<file path="src/rtl/branch_resolve_ctrl_pkg.sv">
// Shared pipeline definitions for branch resolution: recovery FSM encoding and predictor constants.
// Latency: n/a (types, constants and a pure helper function only).
// Backpressure: n/a.
package branch_resolve_ctrl_pkg;

    // Recovery sequence: IDLE -> FLUSH (one pulse cycle) -> REFILL -> IDLE
    typedef enum logic [1:0] {
        ST_IDLE   = 2'd0,
        ST_FLUSH  = 2'd1,
        ST_REFILL = 2'd2
    } rec_state_t;

    // Every predictor counter starts as weakly not-taken
    localparam logic [1:0]  CTR_RESET = 2'b01;
    localparam logic [15:0] CNT_MAX   = 16'hFFFF;

    // Saturating 2-bit counter step toward the resolved direction
    function automatic logic [1:0] ctr_next(input logic [1:0] cur, input logic taken);
        if (taken) begin
            return (cur == 2'b11) ? cur : cur + 2'b01;
        end
        return (cur == 2'b00) ? cur : cur - 2'b01;
    endfunction

endpackage

</file>
<file path="src/rtl/branch_resolve_ctrl_if.sv">
// EX-stage resolve bus into the branch controller and its redirect/flush controls back to the pipe.
// Latency: n/a (wiring only).
// Backpressure: none on the bus itself; the stall is a separate scalar input of the controller.
interface branch_resolve_ctrl_if #(
    parameter int XLEN = 32
);
    logic            ex_valid;
    logic            ex_is_cond;
    logic            ex_jump;
    logic            ex_pred_taken;
    logic [XLEN-1:0] ex_pc;
    logic [XLEN-1:0] ex_target;
    logic [XLEN-1:0] ex_pc_plus4;
    logic            redirect;
    logic [XLEN-1:0] redirect_pc;
    logic            flush_ifid;
    logic            flush_idex;
    logic            busy;

    // Pipeline side: presents resolved instructions, consumes recovery controls
    modport master (
        output ex_valid, ex_is_cond, ex_jump, ex_pred_taken, ex_pc, ex_target, ex_pc_plus4,
        input  redirect, redirect_pc, flush_ifid, flush_idex, busy
    );

    // Controller side
    modport slave (
        input  ex_valid, ex_is_cond, ex_jump, ex_pred_taken, ex_pc, ex_target, ex_pc_plus4,
        output redirect, redirect_pc, flush_ifid, flush_idex, busy
    );
endinterface

</file>
<file path="src/rtl/branch_resolve_ctrl_bht_2bit.sv">
// Branch history table of 2-bit saturating counters indexed by pc word bits.
// Latency: lookup is combinational; update lands on the next rising edge (same-cycle lookup sees old value).
// Backpressure: none; the update port is accepted whenever upd_en is high.
module bht_2bit
    import branch_resolve_ctrl_pkg::*;
#(
    parameter int ENTRIES = 16,
    parameter int XLEN    = 32
) (
    input  logic            clk,
    input  logic            rst,
    input  logic [XLEN-1:0] lookup_pc,
    output logic            lookup_taken,
    input  logic            upd_en,
    input  logic [XLEN-1:0] upd_pc,
    input  logic            upd_taken
);
    localparam int IDXW = $clog2(ENTRIES);

    logic [1:0]      ctr [ENTRIES];
    logic [IDXW-1:0] lookup_idx;
    logic [IDXW-1:0] upd_idx;
    logic            unused_pc_bits;

    // Word-aligned index: the two byte-offset bits are skipped
    assign lookup_idx     = lookup_pc[IDXW+1:2];
    assign upd_idx        = upd_pc[IDXW+1:2];
    assign unused_pc_bits = ^{lookup_pc[XLEN-1:IDXW+2], lookup_pc[1:0],
                              upd_pc[XLEN-1:IDXW+2], upd_pc[1:0]};

    // Prediction is the counter MSB, read from the registered table
    assign lookup_taken = ctr[lookup_idx][1];

    // Reset all counters, otherwise train the addressed counter
    always_ff @(posedge clk) begin
        if (rst) begin
            for (int i = 0; i < ENTRIES; i++) begin
                ctr[i] <= CTR_RESET;
            end
        end else if (upd_en) begin
            ctr[upd_idx] <= ctr_next(ctr[upd_idx], upd_taken);
        end
    end

endmodule

</file>
<file path="src/rtl/branch_resolve_ctrl.sv">
// Resolves EX control transfers, trains the predictor and sequences mispredict recovery.
// Latency: redirect/flush pulse one cycle after an accepted mispredict; busy for two cycles.
// Backpressure: events are taken only when not stalled and idle; events during recovery are dropped.
module branch_resolve_ctrl
    import branch_resolve_ctrl_pkg::*;
#(
    parameter int BHT_ENTRIES = 16,
    parameter int XLEN        = 32
) (
    input  logic                 clk,
    input  logic                 rst,
    input  logic [XLEN-1:0]      if_pc,
    output logic                 if_pred_taken,
    input  logic                 stall_in,
    output logic [15:0]          mispredict_cnt,
    branch_resolve_ctrl_if.slave bus
);
    rec_state_t      state_q;
    rec_state_t      state_d;
    logic            accept;
    logic            actual;
    logic            mispredict;
    logic [XLEN-1:0] redirect_pc_q;
    logic            pulse;
    logic            busy;

    // Event qualification: wrong-path or stalled instructions are never acted on
    assign accept     = bus.ex_valid && !stall_in && (state_q == ST_IDLE);
    assign actual     = bus.ex_is_cond ? bus.ex_jump : 1'b1;
    assign mispredict = accept && (actual != bus.ex_pred_taken);

    bht_2bit #(
        .ENTRIES (BHT_ENTRIES),
        .XLEN    (XLEN)
    ) u_bht (
        .clk          (clk),
        .rst          (rst),
        .lookup_pc    (if_pc),
        .lookup_taken (if_pred_taken),
        .upd_en       (accept && bus.ex_is_cond),
        .upd_pc       (bus.ex_pc),
        .upd_taken    (bus.ex_jump)
    );

    // Recovery state register
    always_ff @(posedge clk) begin
        if (rst) begin
            state_q <= ST_IDLE;
        end else begin
            state_q <= state_d;
        end
    end

    // Next state and recovery outputs; FLUSH/REFILL advance unconditionally
    always_comb begin
        state_d = state_q;
        pulse   = 1'b0;
        busy    = 1'b0;
        case (state_q)
            ST_IDLE: begin
                if (mispredict) begin
                    state_d = ST_FLUSH;
                end
            end
            ST_FLUSH: begin
                pulse   = 1'b1;
                busy    = 1'b1;
                state_d = ST_REFILL;
            end
            ST_REFILL: begin
                busy    = 1'b1;
                state_d = ST_IDLE;
            end
            default: begin
                state_d = ST_IDLE;
            end
        endcase
    end

    // Latch the correct-path address and count mispredicts, saturating at the top
    always_ff @(posedge clk) begin
        if (rst) begin
            redirect_pc_q  <= '0;
            mispredict_cnt <= '0;
        end else if (mispredict) begin
            redirect_pc_q  <= actual ? bus.ex_target : bus.ex_pc_plus4;
            if (mispredict_cnt != CNT_MAX) begin
                mispredict_cnt <= mispredict_cnt + 16'd1;
            end
        end
    end

    assign bus.redirect    = pulse;
    assign bus.flush_ifid  = pulse;
    assign bus.flush_idex  = pulse;
    assign bus.busy        = busy;
    assign bus.redirect_pc = redirect_pc_q;

endmodule

</file>
<file path="src/flat_wrapper.sv">
// flat-port wrapper written by rule: the top's interface ports become plain ports
module branch_resolve_ctrl_flat import branch_resolve_ctrl_pkg::*;
#(
    parameter int BHT_ENTRIES = 16,
    parameter int XLEN        = 32
)
  (clk, rst, if_pc, if_pred_taken, stall_in, mispredict_cnt, bus_ex_valid, bus_ex_is_cond, bus_ex_jump, bus_ex_pred_taken, bus_ex_pc, bus_ex_target, bus_ex_pc_plus4, bus_redirect, bus_redirect_pc, bus_flush_ifid, bus_flush_idex, bus_busy);
  branch_resolve_ctrl_if #(.XLEN(XLEN)) bus_i ();
  input  logic clk;
  input  logic rst;
  input  logic [XLEN-1:0] if_pc;
  output logic if_pred_taken;
  input  logic stall_in;
  output logic [15:0] mispredict_cnt;
  input wire logic [$bits(bus_i.ex_valid)-1:0] bus_ex_valid;
  input wire logic [$bits(bus_i.ex_is_cond)-1:0] bus_ex_is_cond;
  input wire logic [$bits(bus_i.ex_jump)-1:0] bus_ex_jump;
  input wire logic [$bits(bus_i.ex_pred_taken)-1:0] bus_ex_pred_taken;
  input wire logic [$bits(bus_i.ex_pc)-1:0] bus_ex_pc;
  input wire logic [$bits(bus_i.ex_target)-1:0] bus_ex_target;
  input wire logic [$bits(bus_i.ex_pc_plus4)-1:0] bus_ex_pc_plus4;
  output wire logic [$bits(bus_i.redirect)-1:0] bus_redirect;
  output wire logic [$bits(bus_i.redirect_pc)-1:0] bus_redirect_pc;
  output wire logic [$bits(bus_i.flush_ifid)-1:0] bus_flush_ifid;
  output wire logic [$bits(bus_i.flush_idex)-1:0] bus_flush_idex;
  output wire logic [$bits(bus_i.busy)-1:0] bus_busy;
  assign bus_i.ex_valid = bus_ex_valid;
  assign bus_i.ex_is_cond = bus_ex_is_cond;
  assign bus_i.ex_jump = bus_ex_jump;
  assign bus_i.ex_pred_taken = bus_ex_pred_taken;
  assign bus_i.ex_pc = bus_ex_pc;
  assign bus_i.ex_target = bus_ex_target;
  assign bus_i.ex_pc_plus4 = bus_ex_pc_plus4;
  assign bus_redirect = bus_i.redirect;
  assign bus_redirect_pc = bus_i.redirect_pc;
  assign bus_flush_ifid = bus_i.flush_ifid;
  assign bus_flush_idex = bus_i.flush_idex;
  assign bus_busy = bus_i.busy;
  branch_resolve_ctrl #(.BHT_ENTRIES(BHT_ENTRIES), .XLEN(XLEN)) u_core (.clk(clk), .rst(rst), .if_pc(if_pc), .if_pred_taken(if_pred_taken), .stall_in(stall_in), .mispredict_cnt(mispredict_cnt), .bus(bus_i));
endmodule
</file>
<file path="config.mk">
export PLATFORM = ihp-sg13g2
export DESIGN_NAME = branch_resolve_ctrl_flat
export DESIGN_NICKNAME = d
export VERILOG_FILES = /design/src/rtl/branch_resolve_ctrl_pkg.sv /design/src/rtl/branch_resolve_ctrl_if.sv /design/src/rtl/branch_resolve_ctrl_bht_2bit.sv /design/src/rtl/branch_resolve_ctrl.sv /design/src/flat_wrapper.sv
export SDC_FILE = /design/constraint.sdc
export NUM_CORES = 1
export LEC_CHECK = 0
export ABC_AREA = 1
export BUFFER_PORTS_ARGS = -buffer_cell sg13g2_buf_1
export CORE_MARGIN = 17
export CORE_UTILIZATION = 48
export CTS_CLUSTER_SIZE = 5
export DETAILED_ROUTE_END_ITERATION = 10
export PLACE_DENSITY_LB_ADDON = 0.08
export SLEW_MARGIN = 30
export SYNTH_ARGS = -nofsm -noshare
export SYNTH_HDL_FRONTEND = slang
export SYNTH_SLANG_ARGS = --single-unit
</file>
<file path="constraint.sdc">
create_clock -name clk -period 2.8 [get_ports clk]
set_input_delay 0.56 -clock clk [delete_from_list [all_inputs] [get_ports clk]]
set_output_delay 0.56 -clock clk [all_outputs]
set_load 0.01 [all_outputs]
</file>
==> flow_metrics.tcl, run 1 <==
set metrics [dict create \
    core_um2 16100 \
    drtIter0Drc 217 \
    drive_above_1_share_pct 4.66 \
    yosysWarnings 1 \
    tap_cells 0 \
    clk_latency_ns 0.33 \
    drc 0 \
    ant_nets 0 \
    port_buffers 131 \
    synth_area_um2 8100 \
    worst_r2r_path_depth 12 \
    row_count 33 \
    slew_headroom_pct 88.8 \
    violations "fanout limit" \
    grt.busiest_layer "Metal2" \
    cts.path.max_buffers 2 \
    fin_setup_tns_ns 0 \
    r2r_end "u_core.mispredict_cnt[0]$_SDFFE_PP0P_" \
    grt_antenna_before_repair 0 \
    power_density_nw_per_um2 253 \
    clkSlewWorstSetupHoldPaths_ns 0.04 \
    yosys-top-cells-area "dfrbpq_1 50%, a21oi_1 11%, nand2_1 6.5%" \
    outcome "finished, violations left" \
    synthCells 558 \
    rsz0062_at_grt "no" \
    synth.top_cell.area_share_pct 49.6 \
    finalClockSkew_ns 0.00698 \
    grt.overflow.total 0 \
    gp_congestion 0.589 \
    finalSetupViolations 0 \
    leakagePower_uw 0.406 \
    metal3_usage_pct 14.3 \
    fin_cells 816 \
    cts_made_buffers 17 \
    hold_viol_final 0 \
    p_int_uw 2110 \
    required_ns 3.01 \
    setup_ws_ns 0.814 \
    synth_area_per_cell_um2 14.5 \
    start_kind "flip-flop" \
    clock_sinks 82 \
    nets 939 \
    min_period_over_period_pct 70.9 \
    cts-root-buf "buf_4" \
    cp-end-kind "flip-flop" \
    die_x_um 164 \
    metal4_usage_pct 0.0681 \
    dp_slack_ns 0.647 \
    reg2reg_slack_ns 0.81 \
    ys_ff_latch 82 \
    p_switching_uw 454 \
    cts_hold_buf 0 \
    ys_seq_area_share_pct 49.6 \
    dp.cells 785 \
    drt-wirelength-per-cell_um 20.6 \
    peakVddDrop_uv 6290 \
    grt_pass1_vias 4368 \
    antenna_cells 0 \
    hold_depth 2 \
    yosysUniqueCellTypes 27 \
    htree_levels 4 \
    dpl.hpwl_um 13700 \
    path_max_fanout 6 \
    min_from "u_core.u_bht.ctr[12][0]$_SDFFCE_PN1P_" \
    cts_tree "built" \
    vias_per_cell 5.26 \
    initial_utilization_pct 50.3 \
    io_pins 188 \
    drv_fanout 1 \
    period_needed_ns 1.99 \
    arrival_ns 2.19 \
    routed_wl_um 16800 \
    r2r-start "u_core.mispredict_cnt[1]$_SDFFE_PP0P_" \
    timing.fmax_mhz 504 \
    p_comb_share_pct 7.7 \
    firstDrtPassIters 4 \
    layout_common_cells "175 x buf_1, 96 x a21oi_1, 82 x dfrbpq_1, 82 x tiehi, 73 x nand2_1" \
    grt_use_total_pct 8.69 \
    die_h_um 164 \
    maxCapViolCount 0 \
    num_vias 4291 \
    grt_pass1_wl_um 26700 \
    final_common_cell "buf_1" \
    hold_end "u_core.u_bht.ctr[12][0]$_SDFFCE_PN1P_" \
    cts_resized 0 \
    swShare_pct 17.7 \
    yosysTopAreaCell "dfrbpq_1" \
    grt_max_degree 17 \
    tightest_slew_ns 0.281 \
    fp.dieArea_um2 26900 \
    pwr-share-seq_pct 62.5 \
    cts_setup_buffers 0 \
    slew_violations 0 \
    use_metal2_pct 21.1 \
    worstSetupPathType "reg -> reg" \
    pwr-share-clk_pct 29.9 \
    utilization_pct 63.0 \
    area_growth_pct 25.3 \
    hp-class "reg -> reg" \
]
==> cells in the mapped netlist <==
master    instances
o21ai_1          35
nor2b_1          52
xnor2_1           4
nand3_1          33
buf_1            23
buf_4             3
nand2_2          12
dfrbpq_1         82
inv_1            49
nand4_1           2
a21oi_1          96
nand2_1          73
nor3_2            3
a22oi_1          22
inv_2             1
inv_4             1
tiehi             1
xor2_1            2
buf_16            1
a21oi_2           3
nor2_1           46
buf_2             3
nor3_1            5
a21o_1            1
nand2b_1          1
and2_1            1
nor4_1            3
==> power groups by stage <==
stage          combinational (uW)  clock, uW  sequential, uW
2_1_floorplan                 111          0            1620
3_3_place_gp                  191          0            1620
3_5_place_dp                  194          0            1620
4_1_cts                       195        783            1600
5_1_grt                       221        834            1600
6_report                      196        766            1600
==> cell type report <==
type                    count  area, um2
fillers                   911       5960
flip-flops and latches     82       4020
multi-input cells         394       3500
repair buffers            176       1280
tie cells                  82        595
clock buffers              17        392
inverters                  51        285
clock inverters            14       76.2
==> layer usage <==
metal | share of wire, % | routed length, um | up-vias
Metal4 | 2.5 | 423 | 3
Metal5 | 0.054 | 9 | -
Metal1 | - | - | 2337
Metal2 | 52 | 8670 | 1869
Metal3 | 46 | 7670 | 82
==> flip-flops by register name, summed over array words and instances (netlist names) <==
name and flops:
u_core.bus.redirect_pc 32, u_core.u_bht.ctr 32, u_core.mispredict_cnt 16, u_core.state_q 2
==> cell families after synthesis <==
logic type | count (synthesis) | share of synthesized area [%]
DFF | 82 | 49.6
and+or+nand+nor | 231 | 23.9
other | 1 | 0.0897
xor gates and xnor gates | 6 | 1.08
buffers and inverters | 81 | 7.02
AOI/OAI and AO/OA | 157 | 18.3
==> critical path, stage by stage (launching register included) <==
cell and delay, ns:
dfrbpq_1 0.20, nand2_2 0.08, nor3_2 0.12, nand4_1 0.18, nor3_2 0.12, nand4_1 0.24, nor3_2 0.15, nand3_1 0.20
buf_1 0.18, buf_1 0.18, nand2_1 0.09, nand2_1 0.06, a21oi_1 0.06
==> through the flow <==
stage,hold slack [ns],cell area (um2),total power (uW)
after global routing,0.302,10100,2660
final,0.293,10100,2560
after detailed placement,0.280,9680,1810
after floorplan,0.266,8680,1730
after CTS,0.291,10100,2580
after global placement,0.278,9680,1810
==> worst max path at each step <==
stage / from / endpoint / cells after the start / slack (ns)
5_1_grt: u_core.mispredict_cnt[0]$_SDFFE_PP0P_ / u_core.mispredict_cnt[0]$_SDFFE_PP0P_ / 12 / 0.59
6_report: u_core.mispredict_cnt[1]$_SDFFE_PP0P_ / u_core.mispredict_cnt[0]$_SDFFE_PP0P_ / 12 / 0.81
3_3_place_gp: bus_ex_pc[2] / u_core.u_bht.ctr[14][1]$_SDFFCE_PN0P_ / 12 / 0.67
4_1_cts: u_core.mispredict_cnt[0]$_SDFFE_PP0P_ / u_core.mispredict_cnt[0]$_SDFFE_PP0P_ / 12 / 0.81
3_5_place_dp: bus_ex_pc[2] / u_core.u_bht.ctr[5][1]$_SDFFCE_PN0P_ / 12 / 0.65
2_1_floorplan: if_pc[4] / if_pred_taken / 7 / 1.09
Power figures use the tool's default switching activity.
==> run 2, diff against run 1 <==
--- a/config.mk
+++ b/config.mk
@@ -5,10 +5,10 @@
 export SDC_FILE = /design/constraint.sdc
 export NUM_CORES = 1
 export LEC_CHECK = 0
-export ABC_AREA = 1
+export ABC_AREA = 0
 export BUFFER_PORTS_ARGS = -buffer_cell sg13g2_buf_1
 export CORE_MARGIN = 17
-export CORE_UTILIZATION = 48
+export CORE_UTILIZATION = 46
 export CTS_CLUSTER_SIZE = 5
 export DETAILED_ROUTE_END_ITERATION = 10
 export PLACE_DENSITY_LB_ADDON = 0.08
==> constraint.sdc (replaced) <==
create_clock -name clk -period 1.7 [get_ports clk]
set_input_delay 0.34 -clock clk [delete_from_list [all_inputs] [get_ports clk]]
set_output_delay 0.34 -clock clk [all_outputs]
set_load 0.01 [all_outputs]
==> run 2 against run 1 <==
Effect of this change:
- the run still ends with fanout limit unresolved
- sequential cell count unchanged
- sequential power grew 65%
- power increased by 65%
- setup slack lost 0.53 ns
- worst hold slack lost 0.0097 ns
- wire length shrank 5.3%
- combinational power grew 73%
- critical endpoint is now if_pred_taken
==> flow_metrics.tcl, run 2 <==
set metrics [dict create \
    grt_pass1_wl_um 25400 \
    synthCells 453 \
    synth-xor-area-share_pct 0.879 \
    io_pins 188 \
    die_h_um 168 \
    cts_setup_buffers 0 \
    cts-root-buf "buf_4" \
    synth_common_cells "87 x nor2_1, 82 x dfrbpq_1, 59 x mux2_1" \
    port_buffers 131 \
    drv_fanout 1 \
    final_common_cell "buf_1" \
    num_vias 3679 \
    slew_headroom_pct 88.3 \
    period_needed_ns 1.42 \
    fin_setup_tns_ns 0 \
    rsz0062_at_grt "no" \
    cts_hold_buf 0 \
    required_ns 1.36 \
    hold_viol_final 0 \
    yosysUniqueCellTypes 31 \
    cts_resized 0 \
    ant_nets 0 \
    grt_pass1_vias 4069 \
    crit_family "multiplexers" \
    cp-end-kind "output pin" \
    power_density_nw_per_um2 410 \
    tap_cells 0 \
    grt.overflow.total 0 \
    area_growth_pct 25.0 \
    yosysTopAreaCell "dfrbpq_1" \
    hp-class "in -> reg" \
    finalSetupViolations 0 \
    drc 0 \
    path_max_fanout 4 \
    cp_cell_sequence "buf_1 > mux4_1 > mux4_1 > buf_1" \
    synth_compound_area_share_pct 3.61 \
    cts_tree "built" \
    reg2reg_slack_ns 0.38 \
    grt_antenna_before_repair 0 \
    firstDrtPassIters 4 \
    routed_wl_um 15900 \
    layout_common_cells "169 x buf_1, 87 x nor2_1, 82 x dfrbpq_1, 82 x tiehi, 59 x mux2_1" \
    cts.path.max_buffers 2 \
    initial_utilization_pct 48.1 \
    yosys-top-cells-area "dfrbpq_1 49%, mux2_1 13%, nor2_1 7.7%" \
    maxCapViolCount 0 \
    design_area_um2 10300 \
    dpl.hpwl_um 13100 \
    vias_per_cell 5.20 \
    outcome "finished, violations left" \
    cpPeakStageDelay_ns 0.28 \
    core_um2 17100 \
    fillerInstances 932 \
    clock_sinks 82 \
    row_count 34 \
    fp.dieArea_um2 28200 \
    ys.flop_type "dfrbpq_1" \
    dpl-instance-area_um2 9850 \
    cpMaxStageDelayCell "mux4_1" \
    timing.fmax_mhz 706 \
    finalClockSkew_ns 0.00593 \
    ys_ff_latch 82 \
    htree_levels 4 \
    gp_congestion 0.552 \
    drt-wirelength-per-cell_um 22.5 \
    synth-simple-area-share_pct 23.5 \
    tightest_slew_ns 0.293 \
    cts_made_buffers 17 \
    synth_area_um2 8250 \
    worstSetupPathType "in -> out" \
    synthMuxAreaShare_pct 19.0 \
    synth.top_cell.area_share_pct 48.7 \
    clkSlewWorstSetupHoldPaths_ns 0.03 \
    crit_buf_inv 2 \
    antenna_cells 0 \
    peakVddDrop_uv 4120 \
    start_kind "input port" \
    synth_area_per_cell_um2 18.2 \
    die_x_um 168 \
    min_period_over_period_pct 83.4 \
    drtIter0Drc 146 \
    grt_use_total_pct 7.84 \
    yosysWarnings 1 \
    clk_latency_ns 0.34 \
    slew_violations 0 \
    violations "fanout limit" \
    drive_above_1_share_pct 3.82 \
    grt_max_degree 17 \
    ys_seq_area_share_pct 48.7 \
    arrival_ns 1.08 \
    leakagePower_uw 0.472 \
    nets 830 \
    yosysMostFrequentCell "nor2_1" \
    synth_comb_area_leader "simple AND/OR/NAND/NOR gates" \
]
==> run 2: worst paths after layout <==
kind	startpoint	to	depth (start not counted)
worst max register to register	u_core.state_q[1]$_SDFFE_PP0P_	u_core.bus.redirect_pc[16]$_SDFFE_PP0P_	7
worst min register to register	u_core.bus.redirect_pc[12]$_SDFFE_PP0P_	u_core.bus.redirect_pc[12]$_SDFFE_PP0P_	2
worst max-delay path	if_pc[2]	if_pred_taken	4
worst min-delay path	bus_ex_target[6]	u_core.bus.redirect_pc[6]$_SDFFE_PP0P_	4
==> run 2: area by class of cell <==
cell class | instances | area (um2) | share of cell area, %
timing repair buffer | 176 | 1330 | 12.9
clock buffer | 17 | 392 | 3.80
multi-input combinational | 330 | 3870 | 37.5
inverter | 6 | 32.7 | 0.317
clock inverter | 14 | 76.2 | 0.739
tie | 82 | 595 | 5.77
sequential | 82 | 4020 | 38.9
==> run 2: report_power, final <==
| part | switching, uW | total (uW) | internal (uW) |
|---|---|---|---|
| clock | 516 | 1250 | 734 |
| combinational | 173 | 340 | 167 |
| sequential | 16.7 | 2640 | 2620 |
==> run 2: cell families after synthesis <==
logic type | after synthesis
flip-flops | 82
XOR/XNOR | 5
AND/OR/NAND/NOR | 222
other | 1
multiplexers | 72
AO/OA/AOI/OAI | 31
buffers and inverters | 40
==> run 2: stage by stage <==
step / utilization (%) / hold slack [ns] / power (uW) / std cells / setup WS, ns
2_1_floorplan: - / 0.296 / 2890 / 534 / 0.212
3_3_place_gp: 57.4 / 0.299 / 3000 / 676 / 0.113
3_5_place_dp: 57.4 / 0.303 / 3010 / 676 / 0.0924
4_1_cts: 60.2 / 0.270 / 4270 / 707 / 0.272
5_1_grt: 60.2 / 0.262 / 4390 / 707 / 0.166
6_report: 60.2 / 0.283 / 4230 / 707 / 0.283
==> run 2: worst min-delay path: cells and delay by family <==
kind / cells / cell delay, ns
buffers and inverters: 1 / 0.05
muxes: 1 / 0.11
and+or+nand+nor: 2 / 0.09
==> run 2: routing by layer <==
layer | GRT usage [%] | wire length [um] | vias up
Metal1 | - | - | 2061
Metal5 | 0 | 0 | -
Metal4 | 0.0483 | 116 | 0
Metal3 | 12.3 | 7000 | 24
Metal2 | 19.8 | 8780 | 1594
==> run 3, diff against run 2 <==
--- a/config.mk
+++ b/config.mk
@@ -8,7 +8,7 @@
 export ABC_AREA = 0
 export BUFFER_PORTS_ARGS = -buffer_cell sg13g2_buf_1
 export CORE_MARGIN = 17
-export CORE_UTILIZATION = 46
+export CORE_UTILIZATION = 48
 export CTS_CLUSTER_SIZE = 5
 export DETAILED_ROUTE_END_ITERATION = 10
 export PLACE_DENSITY_LB_ADDON = 0.08
==> constraint.sdc (replaced) <==
create_clock -name clk -period 1.4 [get_ports clk]
set_input_delay 0.28 -clock clk [delete_from_list [all_inputs] [get_ports clk]]
set_output_delay 0.28 -clock clk [all_outputs]
set_load 0.01 [all_outputs]
==> run 3 against run 2 <==
Effect of this change:
- the flow still finishes with violations (fanout limit)
- core utilization is 2.2 points higher
- register-to-register slack worse by 0.24 ns
- cell count increased by 1.4%
- wire length rose by 0.50%
- global-route usage rose by 0.44 points
- first-iteration DRC count decreased by 14%
- die area fell by 3.3%
- clock power grew 23%
- combinational power up 25%
- largest power group unchanged
- highest routed layer unchanged
==> flow_metrics.tcl, run 3 (same netlist as run 2, synthesis figures left out) <==
set metrics [dict create \
    reg2reg_slack_ns 0.14 \
    power_density_nw_per_um2 494 \
    finalSetupViolations 0 \
    dpl-instance-area_um2 9980 \
    fin_setup_tns_ns 0 \
    ant_nets 0 \
    rsz0062_at_grt "no" \
    drtIter0Drc 126 \
    cts_tree "built" \
    worstSetupPathType "in -> out" \
    drc 0 \
    period_needed_ns 1.30 \
    grt_pass1_vias 3999 \
    slew_violations 0 \
    dp.cells 685 \
    antenna_cells 0 \
    final_common_cell "buf_1" \
    tap_cells 0 \
    path_max_fanout 4 \
    slew_headroom_pct 88.0 \
    grt.overflow.total 0 \
    dpl.hpwl_um 12900 \
    required_ns 1.12 \
    cts_made_buffers 17 \
    nets 840 \
    r2r-start "u_core.mispredict_cnt[3]$_SDFFE_PP0P_" \
    grt_pass1_wl_um 25500 \
    arrival_ns 1.02 \
    finalClockSkew_ns 0.00563 \
    grt_use_total_pct 8.28 \
    initial_utilization_pct 49.2 \
    drt-wirelength-per-cell_um 22.3 \
    violations "fanout limit" \
    clock_sinks 82 \
    min_period_over_period_pct 93.2 \
    grt_max_degree 17 \
    grt_antenna_before_repair 0 \
    drv_fanout 1 \
    design_area_um2 10500 \
    vias_per_cell 5.13 \
    cts.path.max_buffers 2 \
    port_buffers 131 \
    worst_r2r_path_depth 5 \
    fp.dieArea_um2 27300 \
    die_x_um 165 \
    cp-end-kind "output pin" \
    cts_hold_buf 0 \
    tightest_slew_ns 0.301 \
    hold_depth 3 \
    maxCapViolCount 0 \
    clkSlewWorstSetupHoldPaths_ns 0.03 \
    num_vias 3677 \
    area_growth_pct 26.8 \
    core_um2 16800 \
    gp_congestion 0.557 \
    clk_latency_ns 0.33 \
    firstDrtPassIters 4 \
    peakVddDrop_uv 4860 \
    io_pins 188 \
    outcome "finished, violations left" \
    dp_slack_ns -0.117 \
    die_h_um 165 \
    hp-class "in -> reg" \
    cts-root-buf "buf_4" \
    timing.fmax_mhz 767 \
    layout_common_cells "163 x buf_1, 86 x nor2_1, 82 x dfrbpq_1, 82 x tiehi, 59 x mux2_1" \
    htree_levels 4 \
    row_count 34 \
    hold_viol_final 0 \
    setup_ws_ns 0.0958 \
    routed_wl_um 16000 \
    fin_cells 717 \
    hold_ws_ns 0.200 \
    leakagePower_uw 0.441 \
    drive_above_1_share_pct 6.14 \
    start_kind "input port" \
    min_from "rst" \
    crit_path_start "if_pc[2]" \
]
==> run 3: changes by cell type in the layout (fill, tap and decap cells not counted) <==
cell	change
buf_2	+11
nor2_1	-1
buf_1	-6
nor2_2	+1
buf_8	+2
buf_4	+3
==> run 3: repair_timing <==
item / in CTS / in global routing
resized for setup: 0 / 1
setup endpoints to repair: 0 / 8
setup buffers: 0 / 1
==> run 3: report_power, final <==
group | switching (uW) | total, uW | internal (uW)
clock network | 648 | 1540 | 892
registers | 20.9 | 3200 | 3180
logic | 214 | 425 | 212
==> run 3: metrics by stage <==
| stage | power [uW] | util [%] |
|---|---|---|
| finish | 5170 | 62.4 |
| global route | 5370 | 62.4 |
| CTS | 5220 | 62.3 |
| detailed placement | 3660 | 59.5 |
| global placement | 3650 | 59.5 |
| floorplan | 3510 | - |
==> run 3: routing by layer <==
layer | vias up | wire length (um) | part of all wire (%) | global-route usage, %
Metal3 | 29 | 6760 | 42 | 12.7
Metal5 | - | 0 | 0 | 0
Metal4 | 0 | 160 | 1.0 | 0.0338
Metal2 | 1571 | 9050 | 57 | 21.4
Metal1 | 2077 | - | - | -
==> run 3: worst max-delay path, stage by stage <==
cell	delay (ns)
buf_1	0.17
mux4_1	0.29
mux4_1	0.19
buf_1	0.09
==> run 3: path summary, 6_finish.rpt <==
check / endpoint
worst max-delay path: if_pred_taken
worst min-delay path: u_core.state_q[1]$_SDFFE_PP0P_
worst max register to register: u_core.mispredict_cnt[12]$_SDFFE_PP0P_
worst min register to register: u_core.bus.redirect_pc[31]$_SDFFE_PP0P_
==> run 3: layout make-up <==
type	count	area, um2
Fill cell	885	6310
Sequential cell	82	4020
Inverter	6	32.7
Timing Repair Buffer	186	1480
Clock inverter	14	76.2
Clock buffer	17	392
Multi-Input combinational cell	330	3880
Tie cell	82	595
